[src/rtl/move_sequencer.sv]
// rtl/move_sequencer.sv - point-to-point move sequencer: ramps a setpoint to a target, waits for settle, times out to FAULT.
// Setpoint arithmetic is done in 17 bits so 16-bit extremes never wrap.
module move_sequencer #(
  parameter int STEP           = 4,
  parameter int TICK_DIV       = 50000,
  parameter int TOL            = 8,
  parameter int SETTLE_CYCLES  = 100000,
  parameter int TIMEOUT_CYCLES = 24000000
) (
  input  logic        clk,
  input  logic        rst_raw,
  input  logic        cmd_valid,
  input  logic [15:0] cmd_target,
  output logic        cmd_ready,
  input  logic        abort,
  input  logic [15:0] position,
  output logic [15:0] setpoint,
  output logic        busy,
  output logic        done,
  output logic        fault
);

  typedef enum logic [1:0] {S_IDLE, S_RAMP, S_SETTLE, S_FAULT} state_t;

  state_t      state_q;
  logic [15:0] setpoint_q;
  logic [15:0] target_q;
  logic [31:0] tick_q;
  logic [31:0] settle_q;
  logic [31:0] timeout_q;
  logic        done_q;

  logic [16:0] diff, err, diff_abs, err_abs;
  logic [15:0] step_sp_d;
  logic [31:0] timeout_d;
  logic        ready, accept, tick_hit, in_tol, settle_hit, timeout_hit;

  assign diff     = {target_q[15], target_q} - {setpoint_q[15], setpoint_q};
  assign err      = {target_q[15], target_q} - {position[15], position};
  assign diff_abs = diff[16] ? (~diff + 17'd1) : diff;
  assign err_abs  = err[16] ? (~err + 17'd1) : err;

  // Only used when |diff| > STEP, so the step can never overshoot or wrap.
  assign step_sp_d = diff[16] ? (setpoint_q - 16'(STEP)) : (setpoint_q + 16'(STEP));
  assign timeout_d = (timeout_q == 32'hFFFF_FFFF) ? timeout_q : (timeout_q + 32'd1);

  assign ready       = (state_q == S_IDLE) || (state_q == S_FAULT);
  assign accept      = cmd_valid && ready && !abort;
  assign tick_hit    = (tick_q == 32'(TICK_DIV - 1));
  assign in_tol      = (err_abs <= 17'(TOL));
  assign settle_hit  = in_tol && (settle_q == 32'(SETTLE_CYCLES - 1));
  assign timeout_hit = (timeout_q == 32'(TIMEOUT_CYCLES - 1));

  always_ff @(posedge clk or negedge rst_raw) begin
    if (!rst_raw) begin
      state_q    <= S_IDLE;
      setpoint_q <= '0;
      target_q   <= '0;
      tick_q     <= '0;
      settle_q   <= '0;
      timeout_q  <= '0;
      done_q     <= 1'b0;
    end else begin
      done_q <= 1'b0;
      case (state_q)
        S_IDLE, S_FAULT: begin
          // FAULT zeroes controller drive by commanding the measured position.
          if (state_q == S_FAULT) setpoint_q <= position;
          if (accept) begin
            target_q  <= cmd_target;
            tick_q    <= '0;
            settle_q  <= '0;
            timeout_q <= '0;
            state_q   <= S_RAMP;
          end
        end
        S_RAMP: begin
          timeout_q <= timeout_d;
          if (abort) begin
            state_q <= S_IDLE;
          end else if (timeout_hit) begin
            state_q <= S_FAULT;
          end else begin
            tick_q <= tick_hit ? '0 : (tick_q + 32'd1);
            if (tick_hit) begin
              if (diff_abs <= 17'(STEP)) begin
                setpoint_q <= target_q;
                state_q    <= S_SETTLE;
              end else begin
                setpoint_q <= step_sp_d;
              end
            end
          end
        end
        S_SETTLE: begin
          timeout_q <= timeout_d;
          if (abort) begin
            state_q <= S_IDLE;
          end else if (settle_hit) begin
            state_q <= S_IDLE;
            done_q  <= 1'b1;
          end else if (timeout_hit) begin
            state_q <= S_FAULT;
          end else begin
            settle_q <= in_tol ? (settle_q + 32'd1) : '0;
          end
        end
        default: state_q <= S_IDLE;
      endcase
    end
  end

  assign cmd_ready = ready;
  assign busy      = (state_q == S_RAMP) || (state_q == S_SETTLE);
  assign fault     = (state_q == S_FAULT);
  assign done      = done_q;
  assign setpoint  = setpoint_q;

endmodule

[config.mk]
export PLATFORM = asap7
export DESIGN_NAME = move_sequencer
export DESIGN_NICKNAME = d
export VERILOG_FILES = /design/src/rtl/move_sequencer.sv
export SDC_FILE = /design/constraint.sdc
export NUM_CORES = 1
export LEC_CHECK = 0
export ABC_AREA = 0
export ABC_CLOCK_PERIOD_IN_PS = 1860
export BUFFER_PORTS_ARGS = -buffer_cell BUFx3_ASAP7_75t_R
export CORE_ASPECT_RATIO = 0.9
export CORE_MARGIN = 1.2
export CORE_UTILIZATION = 45
export CORNER = TC
export CTS_BUF_LIST = BUFx4_ASAP7_75t_R BUFx8_ASAP7_75t_R BUFx16f_ASAP7_75t_R
export CTS_CLUSTER_DIAMETER = 5
export DETAILED_ROUTE_END_ITERATION = 6
export GPL_TIMING_DRIVEN = 0
export HOLD_SLACK_MARGIN = 2.0
export PLACE_DENSITY_LB_ADDON = 0.08
export SKIP_LAST_GASP = 1
export SYNTH_ARGS = -nofsm -noshare
export SYNTH_HDL_FRONTEND = slang
export SYNTH_SLANG_ARGS = --single-unit
export TNS_END_PERCENT = 50
[constraint.sdc]
# times in ps, capacitances in fF
create_clock -name clk -period 1860 [get_ports clk]
set_input_delay 93 -clock clk [delete_from_list [all_inputs] [get_ports clk]]
set_output_delay 93 -clock clk [all_outputs]
set_load 0.5 [all_outputs]
Word level (Yosys, flattened, before mapping)
Index checks and enable logic that the tools add are counted.
{ "classes": {"addsub": 9, "order_cmp": 2, "eq_ne": 19, "mux": 33, "bitwise": 2, "reduce_logical": 17} }
{ "ops": {"columns": ["cell", "n"], "rows": [
  ["2-to-1 mux 32 bit", 9],
  ["case mux 32 bit (2 select lines)", 3],
  ["adder 32 x 1 -> 32 bit, second input constant", 3],
  ["2-to-1 mux 16 bit", 6],
  ["adder 17 x 1 -> 17 bit, second input constant", 2],
  ["2-to-1 mux 17 bit", 2],
  ["inverter 17 bit", 2],
  ["subtractor 16 x 16 -> 17 bit", 2],
  ["equality test 32 x 16 -> 1 bit, second input constant", 1],
  ["equality test 32 x 17 -> 1 bit, second input constant", 1],
  ["equality test 32 x 25 -> 1 bit, second input constant", 1],
  ["equality test 32 bit, second input constant", 1],
  ["case mux 16 bit (2 select lines)", 1],
  ["inequality test 2 bit, second input constant", 9],
  ["<= comparator 17 x 3 -> 1 bit, second input constant", 1],
  ["<= comparator 17 x 4 -> 1 bit, second input constant", 1],
  ["adder 16 x 3 -> 16 bit, second input constant", 1],
  ["2-to-1 mux 2 bit", 8],
  ["subtractor 16 x 3 -> 16 bit, second input constant", 1],
  ["inequality test 4 bit, second input constant", 3],
  ["AND reduction 5 bit", 2],
  ["AND reduction 4 bit", 2],
  ["case mux 2 bit (3 select lines)", 1],
  ["equality test 2 bit, second input constant", 2],
  ["9 further kinds", 17]
]} }
{ "word_totals": {"regBits": 131, "in_bits": 36, "output_inout_bits": 20, "elab_cells": 89} }

Depth between registers and ports, before layout
Gate-level depths: netlist of run 1.
{ "depth": {"ltp_word": 10, "ltp_mapped": 23, "ltp_nobuf": 22} }

Worst setup path after synthesis of run 1
Ideal clock, no wire load.
{ "synth_path": {"path_type": "flip-flop to flip-flop", "start": "register target_q[6]", "end": "register setpoint_q[14], in the netlist setpoint[14]", "setup_ps": 8.5, "arrival_ps": 693.8, "required_ps": 1851.5, "path_slack_ps": 1157.7, "path_stages_with_launch": 24, "n_path_buf": 1, "synth_period_minus_slack_ps": 702.3, "cell_sequence": "DFFASRHQNx1 > BUFx3 > XNOR2x2 > OA211x2 > INVx1 > AO21x1 > NAND2x1 > AND4x1 > OA31x2 > OAI21x1 > FAx1 > FAx1 > INVx1 > OR4x1 > AO22x1 > OA21x2 > AO21x1 > OA21x2 > OR5x1 > INVx1 > AO21x1 > XNOR2x2 > OR2x2 > AO21x1"} }
{ "synth_between": {"elab_chain_cells": 10, "elab_cells_between_ends": 11, "cone_classes": "add/sub (2); order compare (1); mux (7); bitwise (1)"} }
{ "synth_lines": {"columns": ["item", "line_no", "source"], "rows": [
  ["start: declaration", "27", "logic [15:0] target_q;"],
  ["start signal: assignment", "70", "target_q <= cmd_target;"],
  ["subtractor 16 x 16 -> 17 bit (*)", "38", "assign diff = {target_q[15], target_q} - {setpoint_q[15], setpoint_q};"],
  ["inverter 17 bit", "40", "assign diff_abs = diff[16] ? (~diff + 17'd1) : diff;"],
  ["adder 17 x 1 -> 17 bit", "40", null],
  ["2-to-1 mux 17 bit", "40", null],
  ["<= comparator 17 x 3 -> 1 bit", "86", "if (diff_abs <= 17'(STEP)) begin"],
  ["2-to-1 mux 16 bit (*)", "86", null],
  ["2-to-1 mux 16 bit (*)", "85", "if (tick_hit) begin"],
  ["2-to-1 mux 16 bit (*)", "81", "end else if (timeout_hit) begin"],
  ["2-to-1 mux 16 bit (*)", "79", "if (abort) begin"],
  ["case mux 16 bit (2 select lines) (*)", "65", "case (state_q)"],
  ["end signal: assignment", "68", "if (state_q == S_FAULT) setpoint_q <= position;"],
  ["end signal: assignment", "87", "setpoint_q <= target_q;"],
  ["end signal: assignment", "90", "setpoint_q <= step_sp_d;"],
  ["end: declaration", "26", "logic [15:0] setpoint_q;"]
]} }
Every way passes the cells marked *; elsewhere a longest branch is shown, timed or not. The select of a mux whose other input is x is not followed.
A chain may end at the register's enable or synchronous reset.

Worst setup path after layout of run 1
Same ends and word-level chain as after synthesis.

==> results of run 1 <==
## state kept, by name, summed over array words and instances, names as in the netlist
name and count:
done 1, timeout_q 32, setpoint 16, target_q 16, tick_q 32, settle_q 32
state_q 2
## worst register-to-register path, delay by kind of cell (launching register included)
kind / cells / stage delay, ps
flip-flops: 1 / 65
AO/OA/AOI/OAI: 10 / 287
adder cells (fa/ha/maj): 2 / 94
AND/OR/NAND/NOR: 5 / 163
buffers and inverters: 4 / 89
XOR/XNOR: 2 / 80
## synthesized netlist by cell type, drive strengths merged
| cell | instances |
|---|---|
| AND2 | 59 |
| AND3 | 76 |
| AND4 | 28 |
| AND5 | 15 |
| AO21 | 63 |
| AO211 | 4 |
| AO22 | 13 |
| AO221 | 2 |
| AO31 | 7 |
| AO32 | 9 |
| AOI21 | 7 |
| AOI211 | 1 |
| AOI22 | 3 |
| AOI221 | 1 |
| BUF | 55 |
| DFFASRHQN | 131 |
| FA | 3 |
| INV | 88 |
| MAJ | 19 |
| NAND2 | 88 |
| NAND3 | 4 |
| NOR2 | 45 |
| NOR3 | 5 |
| OA21 | 61 |
| OA211 | 23 |
| OA221 | 1 |
| OA31 | 4 |
| OAI21 | 26 |
| OAI22 | 21 |
| OR2 | 50 |
| OR3 | 56 |
| OR4 | 31 |
| OR5 | 19 |
| TIEHI | 1 |
| XNOR2 | 64 |
| XOR2 | 34 |
## cell usage in the layout, fill, tap and decap left out, types with 34 or more instances in the layout
master,synthesis,final
DFFASRHQNx1_ASAP7_75t_R,131,131
TIEHIx1_ASAP7_75t_R,1,131
NAND2x1_ASAP7_75t_R,88,88
INVx1_ASAP7_75t_R,85,85
AND3x1_ASAP7_75t_R,76,76
AO21x1_ASAP7_75t_R,63,63
BUFx3_ASAP7_75t_R,9,61
OA21x2_ASAP7_75t_R,61,61
XNOR2x2_ASAP7_75t_R,60,60
AND2x2_ASAP7_75t_R,59,59
BUFx2_ASAP7_75t_R,39,57
OR3x1_ASAP7_75t_R,56,56
OR2x2_ASAP7_75t_R,50,50
NOR2x1_ASAP7_75t_R,45,45
XOR2x2_ASAP7_75t_R,34,34
## final cells by class
class                           count  area [um2]  area share
Clock inverter                     14        1.88      0.0108
Multi-Input combinational cell    842        91.9       0.530
Clock buffer                       18        5.41      0.0312
Tap cell                          126        3.67      0.0212
Tie cell                          131        5.73      0.0330
Inverter                           88        3.91      0.0225
Sequential cell                   131        49.7       0.286
Timing Repair Buffer               73        6.84      0.0394
Buffer                             55        4.53      0.0261
## where the power goes
group	switching, W	total [W]	leakage [nW]	internal [W]
Clock	0.0000446	0.000111	10.0	0.0000666
Combinational	0.000207	0.000434	100	0.000227
Sequential	0.0000148	0.0000936	19.8	0.0000788
Total	0.000267	0.000639	130	0.000372
## layer usage
| metal | GRT usage | wire length, um | vias up | part of all wire |
|---|---|---|---|---|
| M7 | 0 | 0 | - | 0 |
| M6 | 0 | 0 | 0 | 0 |
| M5 | 0.0154 | 49 | 0 | 0.014 |
| M4 | 0.0279 | 280 | 42 | 0.082 |
| M3 | 0.189 | 1640 | 514 | 0.48 |
| M2 | 0.239 | 1420 | 6487 | 0.42 |
| M1 | - | - | 4248 | - |
## cell families after synthesis
group | after synthesis | share of synthesized area
simple gates | 476 | 0.294
other cells | 1 | 0.000292
xor+xnor | 98 | 0.105
flops | 131 | 0.331
fa+ha+maj | 22 | 0.0207
compound gates | 246 | 0.192
buf+inv | 143 | 0.0563
## what timing repair did
| item | in CTS | in global routing |
|---|---|---|
| setup buffers | 0 | 0 |
| hold buffers | 15 | 3 |
| hold endpoints to repair | 43 | 3 |
## stage by stage
| stage | hold WS, ps | instance area (um2) |
|---|---|---|
| after floorplan | 57.9 | 156 |
| after global placement | 60.8 | 164 |
| after detailed placement | 61.0 | 165 |
| after CTS | 2.06 | 173 |
| after global routing | 7.08 | 174 |
| final | 11.7 | 174 |
## worst max-delay path by stage
| stage | start | end | slack [ps] | cells past startpoint |
|---|---|---|---|---|
| 2_1_floorplan | target_q[6] | setpoint[14] | 1158 | 23 |
| 3_3_place_gp | target_q[6] | setpoint[14] | 1093 | 23 |
| 3_5_place_dp | target_q[6] | setpoint[14] | 1092 | 23 |
| 4_1_cts | target_q[6] | setpoint[14] | 1079 | 23 |
| 5_1_grt | target_q[6] | setpoint[14] | 1054 | 23 |
| 6_report | target_q[6] | setpoint[14] | 1069 | 23 |
==> flow_summary.html, run 1 <==
<table>
<tr><th>Metric</th><th>Value</th></tr>
<tr><th colspan="2">Layout</th></tr>
<tr><td>Nets</td><td>1378</td></tr>
<tr><td>Area delta synth-&gt;final</td><td>15.7%</td></tr>
<tr><td>Number of non-filler instances in the completed layout</td><td>around 1500</td></tr>
<tr><td>Fraction of layout cells with a size suffix above 1</td><td>0.359</td></tr>
<tr><td># fillers</td><td>~1800</td></tr>
<tr><td>Number of inserted diodes</td><td>0</td></tr>
<tr><td>Final core area utilization</td><td>0.532</td></tr>
<tr><th colspan="2">Route</th></tr>
<tr><td>Number of vias in the routed layout</td><td>roughly 11000</td></tr>
<tr><td>Final routed wire length divided by cell count</td><td>between 2 and 2.5 um</td></tr>
<tr><td>Final antenna-violating net count</td><td>0</td></tr>
<tr><td>Detailed Routing Iterations Pass 1</td><td>4</td></tr>
<tr><td>Number of design-rule violations left by the first detailed-router iteration</td><td>~250</td></tr>
<tr><td>Vias per Instance</td><td>~7.6</td></tr>
<tr><td>DRC violation count after routing</td><td>0</td></tr>
<tr><td>Wire length after detailed routing</td><td>around 3400 um</td></tr>
<tr><th colspan="2">Logic synthesis</th></tr>
<tr><td>Share of synthesized area occupied by flip-flops and latches</td><td>0.331</td></tr>
<tr><td>Post-synthesis cell count</td><td>approximately 1100</td></tr>
<tr><td>Fraction of synthesized cell area taken by the top area cell type</td><td>0.331</td></tr>
<tr><td>Cell accounting for the most synthesized area</td><td>DFFASRHQNx1_ASAP7_75t_R</td></tr>
<tr><td>Mean area per synthesized cell</td><td>between 0.1 and 0.15 um2</td></tr>
<tr><td>Synthesized cell area</td><td>between 150 and 200 um2</td></tr>
<tr><td>Yosys reg bits</td><td>~130</td></tr>
<tr><td>Synth cell types</td><td>42</td></tr>
<tr><td>Cells taking the most area after synthesis</td><td>DFFASRHQNx1_ASAP7_75t_R, XNOR2x2_ASAP7_75t_R, NAND2x1_ASAP7_75t_R</td></tr>
<tr><td>YS warnings</td><td>1</td></tr>
<tr><th colspan="2">Global routing</th></tr>
<tr><td>Maximum number of pins on one net before global-route repair</td><td>between 50 and 60</td></tr>
<tr><td>Global-route wire length before repair</td><td>between 5000 and 6000 um</td></tr>
<tr><td>Total global routing overflow</td><td>0</td></tr>
<tr><td>GRT Resource Usage Total</td><td>0.0965</td></tr>
<tr><td>Number of global-route vias before repair</td><td>9962</td></tr>
<tr><th colspan="2">Critical path</th></tr>
<tr><td>End of the worst register-to-register path</td><td>setpoint[14]</td></tr>
<tr><td>Startpoint Class</td><td>flop</td></tr>
<tr><td>Cell-by-cell listing of the critical path</td><td>BUFx3 -&gt; XNOR2x2 -&gt; OA211x2 -&gt; INVx1 -&gt; AO21x1 -&gt; NAND2x1 -&gt; AND4x1 -&gt; OA31x2 -&gt; OAI21x1 -&gt; FAx1 -&gt; FAx1 -&gt; INVx1 -&gt; OR4x1 -&gt; AO22x1 -&gt; OA21x2 -&gt; AO21x1 -&gt; OA21x2 -&gt; OR5x1 -&gt; INVx1 -&gt; AO21x1 -&gt; XNOR2x2 -&gt; OR2x2 -&gt; AO21x1</td></tr>
<tr><td>Top fanout value on the critical path</td><td>10</td></tr>
<tr><td>RR Startpoint</td><td>target_q[6]</td></tr>
<tr><td>Critical Path AT</td><td>around 890 ps</td></tr>
<tr><td>Dominant delay contributor by cell family on the critical path</td><td>compound AO/OA/AOI/OAI gates</td></tr>
<tr><td>Slowest stage cell, crit path</td><td>DFFASRHQNx1_ASAP7_75t_R</td></tr>
<tr><td>Critical Path RT</td><td>between 1500 and 2000 ps</td></tr>
<tr><td>Start-to-end type of the worst setup path</td><td>reg2reg</td></tr>
<tr><td>Peak per-stage delay on the critical path</td><td>65 ps</td></tr>
<tr><td>Number of buffers and inverters on the critical path</td><td>4</td></tr>
<tr><td>Path depth of the worst reg2reg path</td><td>23</td></tr>
<tr><td>Cell repeated most along the worst path</td><td>AO21x1_ASAP7_75t_R</td></tr>
<tr><td>Crit end category</td><td>flop</td></tr>
<tr><td>Worst setup slack for register-to-register paths</td><td>between 1000 and 1500 ps</td></tr>
<tr><th colspan="2">Floorplanning</th></tr>
<tr><td>Starting Density</td><td>0.460</td></tr>
<tr><td>Die W</td><td>between 20 and 25 um</td></tr>
<tr><td>Placeable core area</td><td>about 330 um2</td></tr>
<tr><td>Die outline height</td><td>between 15 and 20 um</td></tr>
<tr><td>Count of pins on the block boundary</td><td>56</td></tr>
<tr><td>FP Rows</td><td>63</td></tr>
<tr><td>Die ar.</td><td>around 430 um2</td></tr>
<tr><th colspan="2">Job</th></tr>
<tr><td>Max-cap violations</td><td>0</td></tr>
<tr><th colspan="2">Clocking</th></tr>
<tr><td>CTS clk-pin slew, worst paths</td><td>between 15 and 20 ps</td></tr>
<tr><td>Number of buffers added by the clock tree synthesis step</td><td>17</td></tr>
<tr><td>Later-pin clock latency in the skew report</td><td>approximately 110 ps</td></tr>
<tr><td>CTS tree</td><td>built</td></tr>
<tr><td>Count of clock tree sinks</td><td>~130</td></tr>
<tr><td>H-tree levels</td><td>4</td></tr>
<tr><td>CTS Root Buffer Type</td><td>BUFx4_ASAP7_75t_R</td></tr>
<tr><td>Buffer depth of the longest clock path</td><td>2</td></tr>
<tr><td>Gates resized, CTS repair</td><td>0</td></tr>
<tr><th colspan="2">Worst hold path</th></tr>
<tr><td>HP Class</td><td>in2async</td></tr>
<tr><th colspan="2">Power</th></tr>
<tr><td>Power density over the cells</td><td>between 3000 and 4000 nW/um2</td></tr>
<tr><td>Total power consumption of the routed design</td><td>about 0.00064 W</td></tr>
<tr><td>Static Leak</td><td>between 100 and 150 nW</td></tr>
<tr><td>Worst IR Drop VDD</td><td>1960 uV</td></tr>
<tr><th colspan="2">STA</th></tr>
<tr><td>Worst-Margin Slew</td><td>around 110 ps</td></tr>
<tr><td>Final number of setup-violating endpoints</td><td>0</td></tr>
<tr><td>Final critical delay including setup and external delays</td><td>791 ps</td></tr>
<tr><td>Clock Skew</td><td>8.76 ps</td></tr>
<tr><td>Worst setup slack after layout</td><td>between 1000 and 1500 ps</td></tr>
<tr><td>Slew HR</td><td>0.657</td></tr>
<tr><td>Number of hold violations in the final report</td><td>0</td></tr>
<tr><td>Setup total negative slack</td><td>0 ps</td></tr>
<tr><td>Setup repair after global routing missed its margin</td><td>no</td></tr>
<tr><td>Max-slew violations</td><td>0</td></tr>
<tr><td>Fin crit share</td><td>0.425</td></tr>
<tr><td>Max frequency</td><td>between 1000 and 1500 MHz</td></tr>
<tr><th colspan="2">Place</th></tr>
<tr><td>Post-place setup slack</td><td>1092 ps</td></tr>
<tr><td>Count of input and output buffers</td><td>53</td></tr>
<tr><td>Count of placed standard cells including taps</td><td>~1400</td></tr>
<tr><td>Placer congestion estimate</td><td>between 0.5 and 0.6</td></tr>
<tr><td>Placed wire-length estimate after detailed placement</td><td>2550 um</td></tr>
<tr><th colspan="2">Run status</th></tr>
<tr><td>Result of the run</td><td>completed</td></tr>
</table>
No activity file was read; power rests on OpenSTA's default activity.
==> inputs of run 2 (changes only) <==
--- a/config.mk
+++ b/config.mk
@@ -6,7 +6,7 @@
 export NUM_CORES = 1
 export LEC_CHECK = 0
 export ABC_AREA = 0
-export ABC_CLOCK_PERIOD_IN_PS = 1860
+export ABC_CLOCK_PERIOD_IN_PS = 680
 export BUFFER_PORTS_ARGS = -buffer_cell BUFx3_ASAP7_75t_R
 export CORE_ASPECT_RATIO = 0.9
 export CORE_MARGIN = 1.2
==> constraint.sdc (replaced) <==
# times in ps, capacitances in fF
create_clock -name clk -period 680 [get_ports clk]
set_input_delay 34 -clock clk [delete_from_list [all_inputs] [get_ports clk]]
set_output_delay 34 -clock clk [all_outputs]
set_load 0.5 [all_outputs]
==> flow_summary.html, run 2 (synthesis gave the netlist of run 1 again) <==
<table>
<tr><th>Metric</th><th>Value</th></tr>
<tr><th colspan="2">Critical path</th></tr>
<tr><td>Dominant delay contributor by cell family on the critical path</td><td>compound AO/OA/AOI/OAI gates</td></tr>
<tr><td>Path depth of the worst reg2reg path</td><td>23</td></tr>
<tr><td>Peak per-stage delay on the critical path</td><td>approximately 65 ps</td></tr>
<tr><td>Critical Path RT</td><td>between 700 and 800 ps</td></tr>
<tr><td>Critical Path AT</td><td>roughly 800 ps</td></tr>
<tr><td>Cell-by-cell listing of the critical path</td><td>BUFx6f -&gt; XNOR2x2 -&gt; OAI21x1 -&gt; AO31x2 -&gt; AO21x2 -&gt; NAND2x2 -&gt; AND4x1 -&gt; OA31x2 -&gt; OAI21x1 -&gt; FAx1 -&gt; FAx1 -&gt; INVx1 -&gt; OR4x1 -&gt; AO22x2 -&gt; OA21x2 -&gt; AO21x1 -&gt; OA21x2 -&gt; OR5x1 -&gt; INVx1 -&gt; AO21x1 -&gt; XNOR2x2 -&gt; OR2x2 -&gt; AO21x1</td></tr>
<tr><td>WP depth</td><td>23</td></tr>
<tr><td>Cell repeated most along the worst path</td><td>AO21x1_ASAP7_75t_R</td></tr>
<tr><td>Top fanout value on the critical path</td><td>4</td></tr>
<tr><td>Startpoint Class</td><td>flop</td></tr>
<tr><td>Crit end category</td><td>flop</td></tr>
<tr><td>Slowest stage cell, crit path</td><td>DFFASRHQNx1_ASAP7_75t_R</td></tr>
<tr><td>Number of buffers and inverters on the critical path</td><td>3</td></tr>
<tr><td>Start-to-end type of the worst setup path</td><td>reg2reg</td></tr>
<tr><th colspan="2">Layout</th></tr>
<tr><td>Fraction of layout cells with a size suffix above 1</td><td>0.423</td></tr>
<tr><td>Nets</td><td>roughly 1500</td></tr>
<tr><td>Number of inserted diodes</td><td>0</td></tr>
<tr><td>Multi-input logic area</td><td>roughly 92 um2</td></tr>
<tr><td>Total non-filler cell area in the finished layout</td><td>roughly 190 um2</td></tr>
<tr><td>Registers with the most flip-flops</td><td>settle_q (32), tick_q (32), timeout_q (32)</td></tr>
<tr><td>Area delta synth-&gt;final</td><td>23.3%</td></tr>
<tr><td>Leading cell type in the layout, fill and taps excluded</td><td>BUFx2_ASAP7_75t_R</td></tr>
<tr><td># fillers</td><td>between 1500 and 2000</td></tr>
<tr><td>Highest-count cells in the layout ignoring fill and taps</td><td>BUFx2_ASAP7_75t_R, DFFASRHQNx1_ASAP7_75t_R, TIEHIx1_ASAP7_75t_R, BUFx3_ASAP7_75t_R, NAND2x1_ASAP7_75t_R</td></tr>
<tr><td>Sequential cell area</td><td>roughly 50 um2</td></tr>
<tr><th colspan="2">Worst hold path</th></tr>
<tr><td>Number of cells on the worst hold path</td><td>5</td></tr>
<tr><td>HP Class</td><td>in2reg</td></tr>
<tr><th colspan="2">Floorplanning</th></tr>
<tr><td>FP Rows</td><td>63</td></tr>
<tr><td>Placeable core area</td><td>~330 um2</td></tr>
<tr><td>Die ar.</td><td>approximately 430 um2</td></tr>
<tr><td>Die outline height</td><td>19.7 um</td></tr>
<tr><td>Die W</td><td>approximately 22 um</td></tr>
<tr><td>Starting Density</td><td>0.460</td></tr>
<tr><td>Count of pins on the block boundary</td><td>56</td></tr>
<tr><th colspan="2">Power</th></tr>
<tr><td>Clock network fraction of total power</td><td>0.162</td></tr>
<tr><td>Switching power summed over all nets</td><td>~0.00076 W</td></tr>
<tr><td>Share of total power consumed by net switching</td><td>0.405</td></tr>
<tr><td>Power density over the cells</td><td>between 10000 and 15000 nW/um2</td></tr>
<tr><td>Relative contribution of sequential cells to total power</td><td>0.134</td></tr>
<tr><td>Part of the power in combinational logic</td><td>0.704</td></tr>
<tr><td>Cell internal power dissipation</td><td>0.00112 W</td></tr>
<tr><td>Static Leak</td><td>~150 nW</td></tr>
<tr><td>Worst IR Drop VDD</td><td>6310 uV</td></tr>
<tr><td>Total power consumption of the routed design</td><td>0.00189 W</td></tr>
<tr><th colspan="2">Place</th></tr>
<tr><td>Placer congestion estimate</td><td>~0.57</td></tr>
<tr><td>Placed wire-length estimate after detailed placement</td><td>about 2600 um</td></tr>
<tr><td>Count of input and output buffers</td><td>53</td></tr>
<tr><td>Total placed instance area</td><td>approximately 160 um2</td></tr>
<tr><td>Post-place setup slack</td><td>-66.6 ps</td></tr>
<tr><th colspan="2">Clocking</th></tr>
<tr><td>H-tree levels</td><td>4</td></tr>
<tr><td>CTS Root Buffer Type</td><td>BUFx4_ASAP7_75t_R</td></tr>
<tr><td>Buffer depth of the longest clock path</td><td>2</td></tr>
<tr><td>Later-pin clock latency in the skew report</td><td>between 100 and 150 ps</td></tr>
<tr><td>Number of buffers added by the clock tree synthesis step</td><td>17</td></tr>
<tr><td>CTS clk-pin slew, worst paths</td><td>approximately 14 ps</td></tr>
<tr><td>CTS tree</td><td>built</td></tr>
<tr><td>Count of clock tree sinks</td><td>~130</td></tr>
<tr><th colspan="2">Route</th></tr>
<tr><td>Post-route M2 wirelength</td><td>about 1400 um</td></tr>
<tr><td>Detailed Routing Iterations Pass 1</td><td>4</td></tr>
<tr><td>Length of routed M3 wiring</td><td>between 1500 and 2000 um</td></tr>
<tr><td>Wire length after detailed routing</td><td>~3600 um</td></tr>
<tr><td>Vias per Instance</td><td>7.34</td></tr>
<tr><td>DR WL M4</td><td>around 340 um</td></tr>
<tr><td>DRC violation count after routing</td><td>0</td></tr>
<tr><td>Final antenna-violating net count</td><td>0</td></tr>
<tr><td>Number of vias in the routed layout</td><td>roughly 12000</td></tr>
<tr><td>Number of design-rule violations left by the first detailed-router iteration</td><td>around 260</td></tr>
<tr><td>Final routed wire length divided by cell count</td><td>around 2.2 um</td></tr>
<tr><th colspan="2">STA</th></tr>
<tr><td>Max-slew violations</td><td>0</td></tr>
<tr><td>Max frequency</td><td>about 1400 MHz</td></tr>
<tr><td>Slew HR</td><td>0.331</td></tr>
<tr><td>Fin crit share</td><td>1.05</td></tr>
<tr><td>Final critical delay including setup and external delays</td><td>about 700 ps</td></tr>
<tr><td>Worst-Margin Slew</td><td>214 ps</td></tr>
<tr><td>Final number of setup-violating endpoints</td><td>5</td></tr>
<tr><td>Setup repair after global routing missed its margin</td><td>yes</td></tr>
<tr><td>Clock Skew</td><td>approximately 8 ps</td></tr>
<tr><td>Hold slack</td><td>between 7 and 8 ps</td></tr>
<tr><td>Number of hold violations in the final report</td><td>0</td></tr>
<tr><td>Worst setup slack after layout</td><td>-30.7 ps</td></tr>
<tr><td>Setup total negative slack</td><td>-43.2 ps</td></tr>
<tr><th colspan="2">Global routing</th></tr>
<tr><td>Global-route wire length before repair</td><td>approximately 5500 um</td></tr>
<tr><td>Number of global-route vias before repair</td><td>roughly 11000</td></tr>
<tr><td>Total global routing overflow</td><td>0</td></tr>
<tr><td>GRT Resource Usage Total</td><td>0.101</td></tr>
<tr><td>Maximum number of pins on one net before global-route repair</td><td>56</td></tr>
<tr><th colspan="2">Run status</th></tr>
<tr><td>Result of the run</td><td>complete, but fails checks</td></tr>
<tr><td>Violated checks</td><td>setup timing</td></tr>
<tr><th colspan="2">Job</th></tr>
<tr><td>Max-cap violations</td><td>0</td></tr>
</table>
-- run 2: changes by cell type in the layout (fill, tap and decap cells not counted), sizes merged --
cell	before	now
BUF	146	281
INV	99	98
CKINVDC	3	1
-- run 2: per-stage QoR --
stage          std cells   util
6_report            1610  0.567
5_1_grt             1610  0.567
4_1_cts             1588  0.558
3_5_place_dp        1428  0.506
3_3_place_gp        1426  0.504
2_1_floorplan       1247      -
-- run 2: worst reg2reg max path: cells and delay by family, from the launching register on --
| family | cells | stage delay, ps |
|---|---|---|
| buf+inv | 3 | 61 |
| fa+ha+maj | 2 | 90 |
| simple gates | 5 | 141 |
| xor+xnor | 2 | 74 |
| flops | 1 | 65 |
| compound gates | 11 | 268 |
-- run 2: path summary, 6_finish.rpt --
check | from | to | slack, ps
worst min-delay path | position[4] | setpoint[4] | 8
min in group asynchronous | rst_raw | timeout_q[4] | 16
worst max-delay path | target_q[3] | setpoint[14] | -31
worst max register to register | target_q[3] | setpoint[14] | -31
worst min register to register | settle_q[4] | settle_q[4] | 61
max in group asynchronous | rst_raw | target_q[10] | 585
-- run 2: layout make-up --
class                      instances  share of cell area
clock buffer                      21              0.0313
tie                              131              0.0310
buffer                            53              0.0269
timing repair buffer             207              0.0959
sequential                       131               0.268
multi-input combinational        842               0.499
clock inverter                    11             0.00623
inverter                          88              0.0212
tap                              126              0.0199
-- run 2: layer usage --
layer,part of all wire,global-route usage
M5,0.018,0.0196
M2,0.40,0.253
M3,0.48,0.197
M6,0,0
M7,0,0
M4,0.096,0.0260
-- run 2: repair_timing --
action,in CTS,in global routing
pin swaps,15,18
endpoints found under the setup margin,38,45
endpoints found under the hold margin,101,0
setup buffers,28,21
hold buffers,101,0
gates cloned,0,2
gates resized for setup,10,20
-- run 2: power groups by stage --
stage / Sequential [W] / Clock (W) / Combinational, W
finish: 0.000253 / 0.000306 / 0.00133
global placement: 0.000260 / 0 / 0.00118
CTS: 0.000255 / 0.000310 / 0.00127
detailed placement: 0.000260 / 0 / 0.00119
floorplan: 0.000252 / 0 / 0.00104
global route: 0.000255 / 0.000318 / 0.00138
==> inputs of run 3 (changes only) <==
--- a/config.mk
+++ b/config.mk
@@ -6,7 +6,7 @@
 export NUM_CORES = 1
 export LEC_CHECK = 0
 export ABC_AREA = 0
-export ABC_CLOCK_PERIOD_IN_PS = 680
+export ABC_CLOCK_PERIOD_IN_PS = 740
 export BUFFER_PORTS_ARGS = -buffer_cell BUFx3_ASAP7_75t_R
 export CORE_ASPECT_RATIO = 0.9
 export CORE_MARGIN = 1.2
==> constraint.sdc (replaced) <==
# times in ps, capacitances in fF
create_clock -name clk -period 740 [get_ports clk]
set_input_delay 37 -clock clk [delete_from_list [all_inputs] [get_ports clk]]
set_output_delay 37 -clock clk [all_outputs]
set_load 0.5 [all_outputs]
==> flow_summary.html, run 3 (synthesis gave the netlist of run 1 again) <==
<table>
<tr><th>Metric</th><th>Value</th></tr>
<tr><th colspan="2">Route</th></tr>
<tr><td>Post-route M2 wirelength</td><td>approximately 1500 um</td></tr>
<tr><td>Length of routed M3 wiring</td><td>1700 um</td></tr>
<tr><td>Final antenna-violating net count</td><td>0</td></tr>
<tr><td>Vias per Instance</td><td>~7.4</td></tr>
<tr><td>Wire length after detailed routing</td><td>approximately 3500 um</td></tr>
<tr><td>Number of design-rule violations left by the first detailed-router iteration</td><td>227</td></tr>
<tr><td>Detailed Routing Iterations Pass 1</td><td>4</td></tr>
<tr><td>Number of vias in the routed layout</td><td>between 10000 and 15000</td></tr>
<tr><td>DR WL M4</td><td>between 200 and 300 um</td></tr>
<tr><td>DRC violation count after routing</td><td>0</td></tr>
<tr><td>Final routed wire length divided by cell count</td><td>2.20 um</td></tr>
<tr><th colspan="2">Layout</th></tr>
<tr><td>Fraction of layout cells with a size suffix above 1</td><td>0.413</td></tr>
<tr><td>Highest-count cells in the layout ignoring fill and taps</td><td>BUFx2_ASAP7_75t_R, DFFASRHQNx1_ASAP7_75t_R, TIEHIx1_ASAP7_75t_R, BUFx3_ASAP7_75t_R, NAND2x1_ASAP7_75t_R</td></tr>
<tr><td>Number of inserted diodes</td><td>0</td></tr>
<tr><td># fillers</td><td>around 1800</td></tr>
<tr><td>Area delta synth-&gt;final</td><td>21.5%</td></tr>
<tr><td>Number of non-filler instances in the completed layout</td><td>1587</td></tr>
<tr><td>Final core area utilization</td><td>0.559</td></tr>
<tr><td>Registers with the most flip-flops</td><td>settle_q (32), tick_q (32), timeout_q (32)</td></tr>
<tr><td>Nets</td><td>1487</td></tr>
<tr><td>Leading cell type in the layout, fill and taps excluded</td><td>BUFx2_ASAP7_75t_R</td></tr>
<tr><th colspan="2">STA</th></tr>
<tr><td>Worst-Margin Slew</td><td>136 ps</td></tr>
<tr><td>Final critical delay including setup and external delays</td><td>732 ps</td></tr>
<tr><td>Max-slew violations</td><td>0</td></tr>
<tr><td>Number of hold violations in the final report</td><td>0</td></tr>
<tr><td>Final number of setup-violating endpoints</td><td>0</td></tr>
<tr><td>Slew HR</td><td>0.574</td></tr>
<tr><td>Fin crit share</td><td>0.989</td></tr>
<tr><td>Setup repair after global routing missed its margin</td><td>yes</td></tr>
<tr><td>Setup total negative slack</td><td>0 ps</td></tr>
<tr><td>Clock Skew</td><td>~8.2 ps</td></tr>
<tr><td>Worst setup slack after layout</td><td>8.25 ps</td></tr>
<tr><td>Max frequency</td><td>around 1400 MHz</td></tr>
<tr><th colspan="2">Critical path</th></tr>
<tr><td>Critical Path RT</td><td>approximately 840 ps</td></tr>
<tr><td>Start-to-end type of the worst setup path</td><td>reg2reg</td></tr>
<tr><td>Startpoint Class</td><td>flop</td></tr>
<tr><td>Cell-by-cell listing of the critical path</td><td>BUFx6f -&gt; XNOR2x2 -&gt; OA211x2 -&gt; INVx2 -&gt; AO21x2 -&gt; NAND2x2 -&gt; AND4x1 -&gt; OA31x2 -&gt; OAI21x1 -&gt; FAx1 -&gt; FAx1 -&gt; INVx1 -&gt; BUFx3 -&gt; AO31x2 -&gt; AO22x2 -&gt; OA21x2 -&gt; AO21x2 -&gt; OA21x2 -&gt; OR5x1 -&gt; INVx1 -&gt; AO21x1 -&gt; XNOR2x2 -&gt; OR2x2 -&gt; AO21x1</td></tr>
<tr><td>Crit end category</td><td>flop</td></tr>
<tr><td>Peak per-stage delay on the critical path</td><td>around 64 ps</td></tr>
<tr><td>Slowest stage cell, crit path</td><td>DFFASRHQNx1_ASAP7_75t_R</td></tr>
<tr><td>Top fanout value on the critical path</td><td>4</td></tr>
<tr><td>Critical Path AT</td><td>roughly 830 ps</td></tr>
<tr><th colspan="2">Global routing</th></tr>
<tr><td>Maximum number of pins on one net before global-route repair</td><td>between 50 and 60</td></tr>
<tr><td>GRT Resource Usage Total</td><td>0.0995</td></tr>
<tr><td>Global-route wire length before repair</td><td>5410 um</td></tr>
<tr><td>Number of global-route vias before repair</td><td>~10000</td></tr>
<tr><td>Total global routing overflow</td><td>0</td></tr>
<tr><th colspan="2">Run status</th></tr>
<tr><td>Result of the run</td><td>completed</td></tr>
<tr><th colspan="2">Floorplanning</th></tr>
<tr><td>Die W</td><td>about 22 um</td></tr>
<tr><td>Die outline height</td><td>about 20 um</td></tr>
<tr><td>Count of pins on the block boundary</td><td>56</td></tr>
<tr><td>Placeable core area</td><td>approximately 330 um2</td></tr>
<tr><td>Starting Density</td><td>0.460</td></tr>
<tr><td>Die ar.</td><td>427 um2</td></tr>
<tr><td>FP Rows</td><td>63</td></tr>
<tr><th colspan="2">Place</th></tr>
<tr><td>Placer congestion estimate</td><td>0.586</td></tr>
<tr><td>Count of placed standard cells including taps</td><td>1428</td></tr>
<tr><td>Count of input and output buffers</td><td>53</td></tr>
<tr><td>Placed wire-length estimate after detailed placement</td><td>2550 um</td></tr>
<tr><td>Post-place setup slack</td><td>-27.6 ps</td></tr>
<tr><th colspan="2">Clocking</th></tr>
<tr><td>CTS tree</td><td>built</td></tr>
<tr><td>Buffer depth of the longest clock path</td><td>2</td></tr>
<tr><td>H-tree levels</td><td>4</td></tr>
<tr><td>CTS clk-pin slew, worst paths</td><td>between 15 and 20 ps</td></tr>
<tr><td>CTS Root Buffer Type</td><td>BUFx4_ASAP7_75t_R</td></tr>
<tr><td>Count of clock tree sinks</td><td>roughly 130</td></tr>
<tr><td>Number of buffers added by the clock tree synthesis step</td><td>17</td></tr>
<tr><td>Later-pin clock latency in the skew report</td><td>between 100 and 150 ps</td></tr>
<tr><th colspan="2">Job</th></tr>
<tr><td>Max-cap violations</td><td>0</td></tr>
<tr><th colspan="2">Power</th></tr>
<tr><td>Static Leak</td><td>roughly 140 nW</td></tr>
<tr><td>Power density over the cells</td><td>between 9000 and 10000 nW/um2</td></tr>
<tr><td>Worst IR Drop VDD</td><td>approximately 5400 uV</td></tr>
<tr><th colspan="2">Worst hold path</th></tr>
<tr><td>HP Class</td><td>in2reg</td></tr>
</table>
run 3: cell types whose count changed in the layout (fill, tap and decap cells not counted), moves of 3 or more:
cell / change
NOR2x2_ASAP7_75t_R: -3
INVx2_ASAP7_75t_R: +4
BUFx6f_ASAP7_75t_R: -9
BUFx3_ASAP7_75t_R: -14
NOR2x1_ASAP7_75t_R: +3
run 3: area by class of cell:
class	count	area, um2	share of cell area
clock buffer	18	5.41	0.0297
tie	131	5.73	0.0314
multi-input combinational	842	92.0	0.505
inverter	88	3.95	0.0217
sequential	131	49.7	0.272
tap	126	3.67	0.0202
timing repair buffer	182	15.2	0.0834
buffer	55	4.72	0.0259
clock inverter	14	1.88	0.0103
run 3: per-layer routing:
| layer | up-vias | part of all wire | GRT usage |
|---|---|---|---|
| M5 | 0 | 0.015 | 0.0156 |
| M6 | 0 | 0 | 0 |
| M3 | 546 | 0.49 | 0.198 |
| M2 | 6701 | 0.42 | 0.247 |
| M7 | - | 0 | 0 |
| M1 | 4465 | - | - |
| M4 | 50 | 0.078 | 0.0244 |
run 3: worst paths after layout:
| kind | depth (start not counted) | end | slack, ps | start |
|---|---|---|---|---|
| hold reg to reg | 1 | settle_q[4] | 62 | settle_q[4] |
| min in group asynchronous | 5 | timeout_q[17] | 14 | rst_raw |
| max in group asynchronous | 6 | setpoint[14] | 658 | rst_raw |
| setup reg to reg | 24 | setpoint[14] | 8 | target_q[6] |
| hold / removal | 6 | setpoint[1] | 6 | position[1] |
| setup / recovery | 24 | setpoint[14] | 8 | target_q[6] |
run 3: power breakdown:
part	switching [W]	total, W	leakage [nW]	internal [W]
Combinational	0.000542	0.00117	110	0.000624
Clock	0.000112	0.000279	10.0	0.000167
Sequential	0.0000340	0.000232	19.8	0.000198
run 3: what timing repair did:
action / in CTS / in global routing
hold buffers: 96 / 3
pin swaps: 5 / 10
hold endpoints to repair: 143 / 3
endpoints found under the setup margin: 10 / 31
gates resized for setup: 7 / 9
setup buffers: 13 / 15
run 3: worst max-delay path, delay by kind of cell (launching register included):
| family | cells | cell delay (ps) |
|---|---|---|
| xor gates and xnor gates | 2 | 71 |
| and+or+nand+nor | 4 | 107 |
| DFF | 1 | 64 |
| AOI/OAI and AO/OA | 11 | 275 |
| buffers and inverters | 5 | 97 |
| adders and majority gates | 2 | 99 |
run 3: stage by stage:
stage	total power (W)	hold slack, ps	cell area [um2]
2_1_floorplan	0.00118	15.8	156
4_1_cts	0.00165	2.14	181
3_5_place_dp	0.00132	56.1	165
5_1_grt	0.00174	3.01	182
6_report	0.00168	5.66	182
3_3_place_gp	0.00132	60.3	164
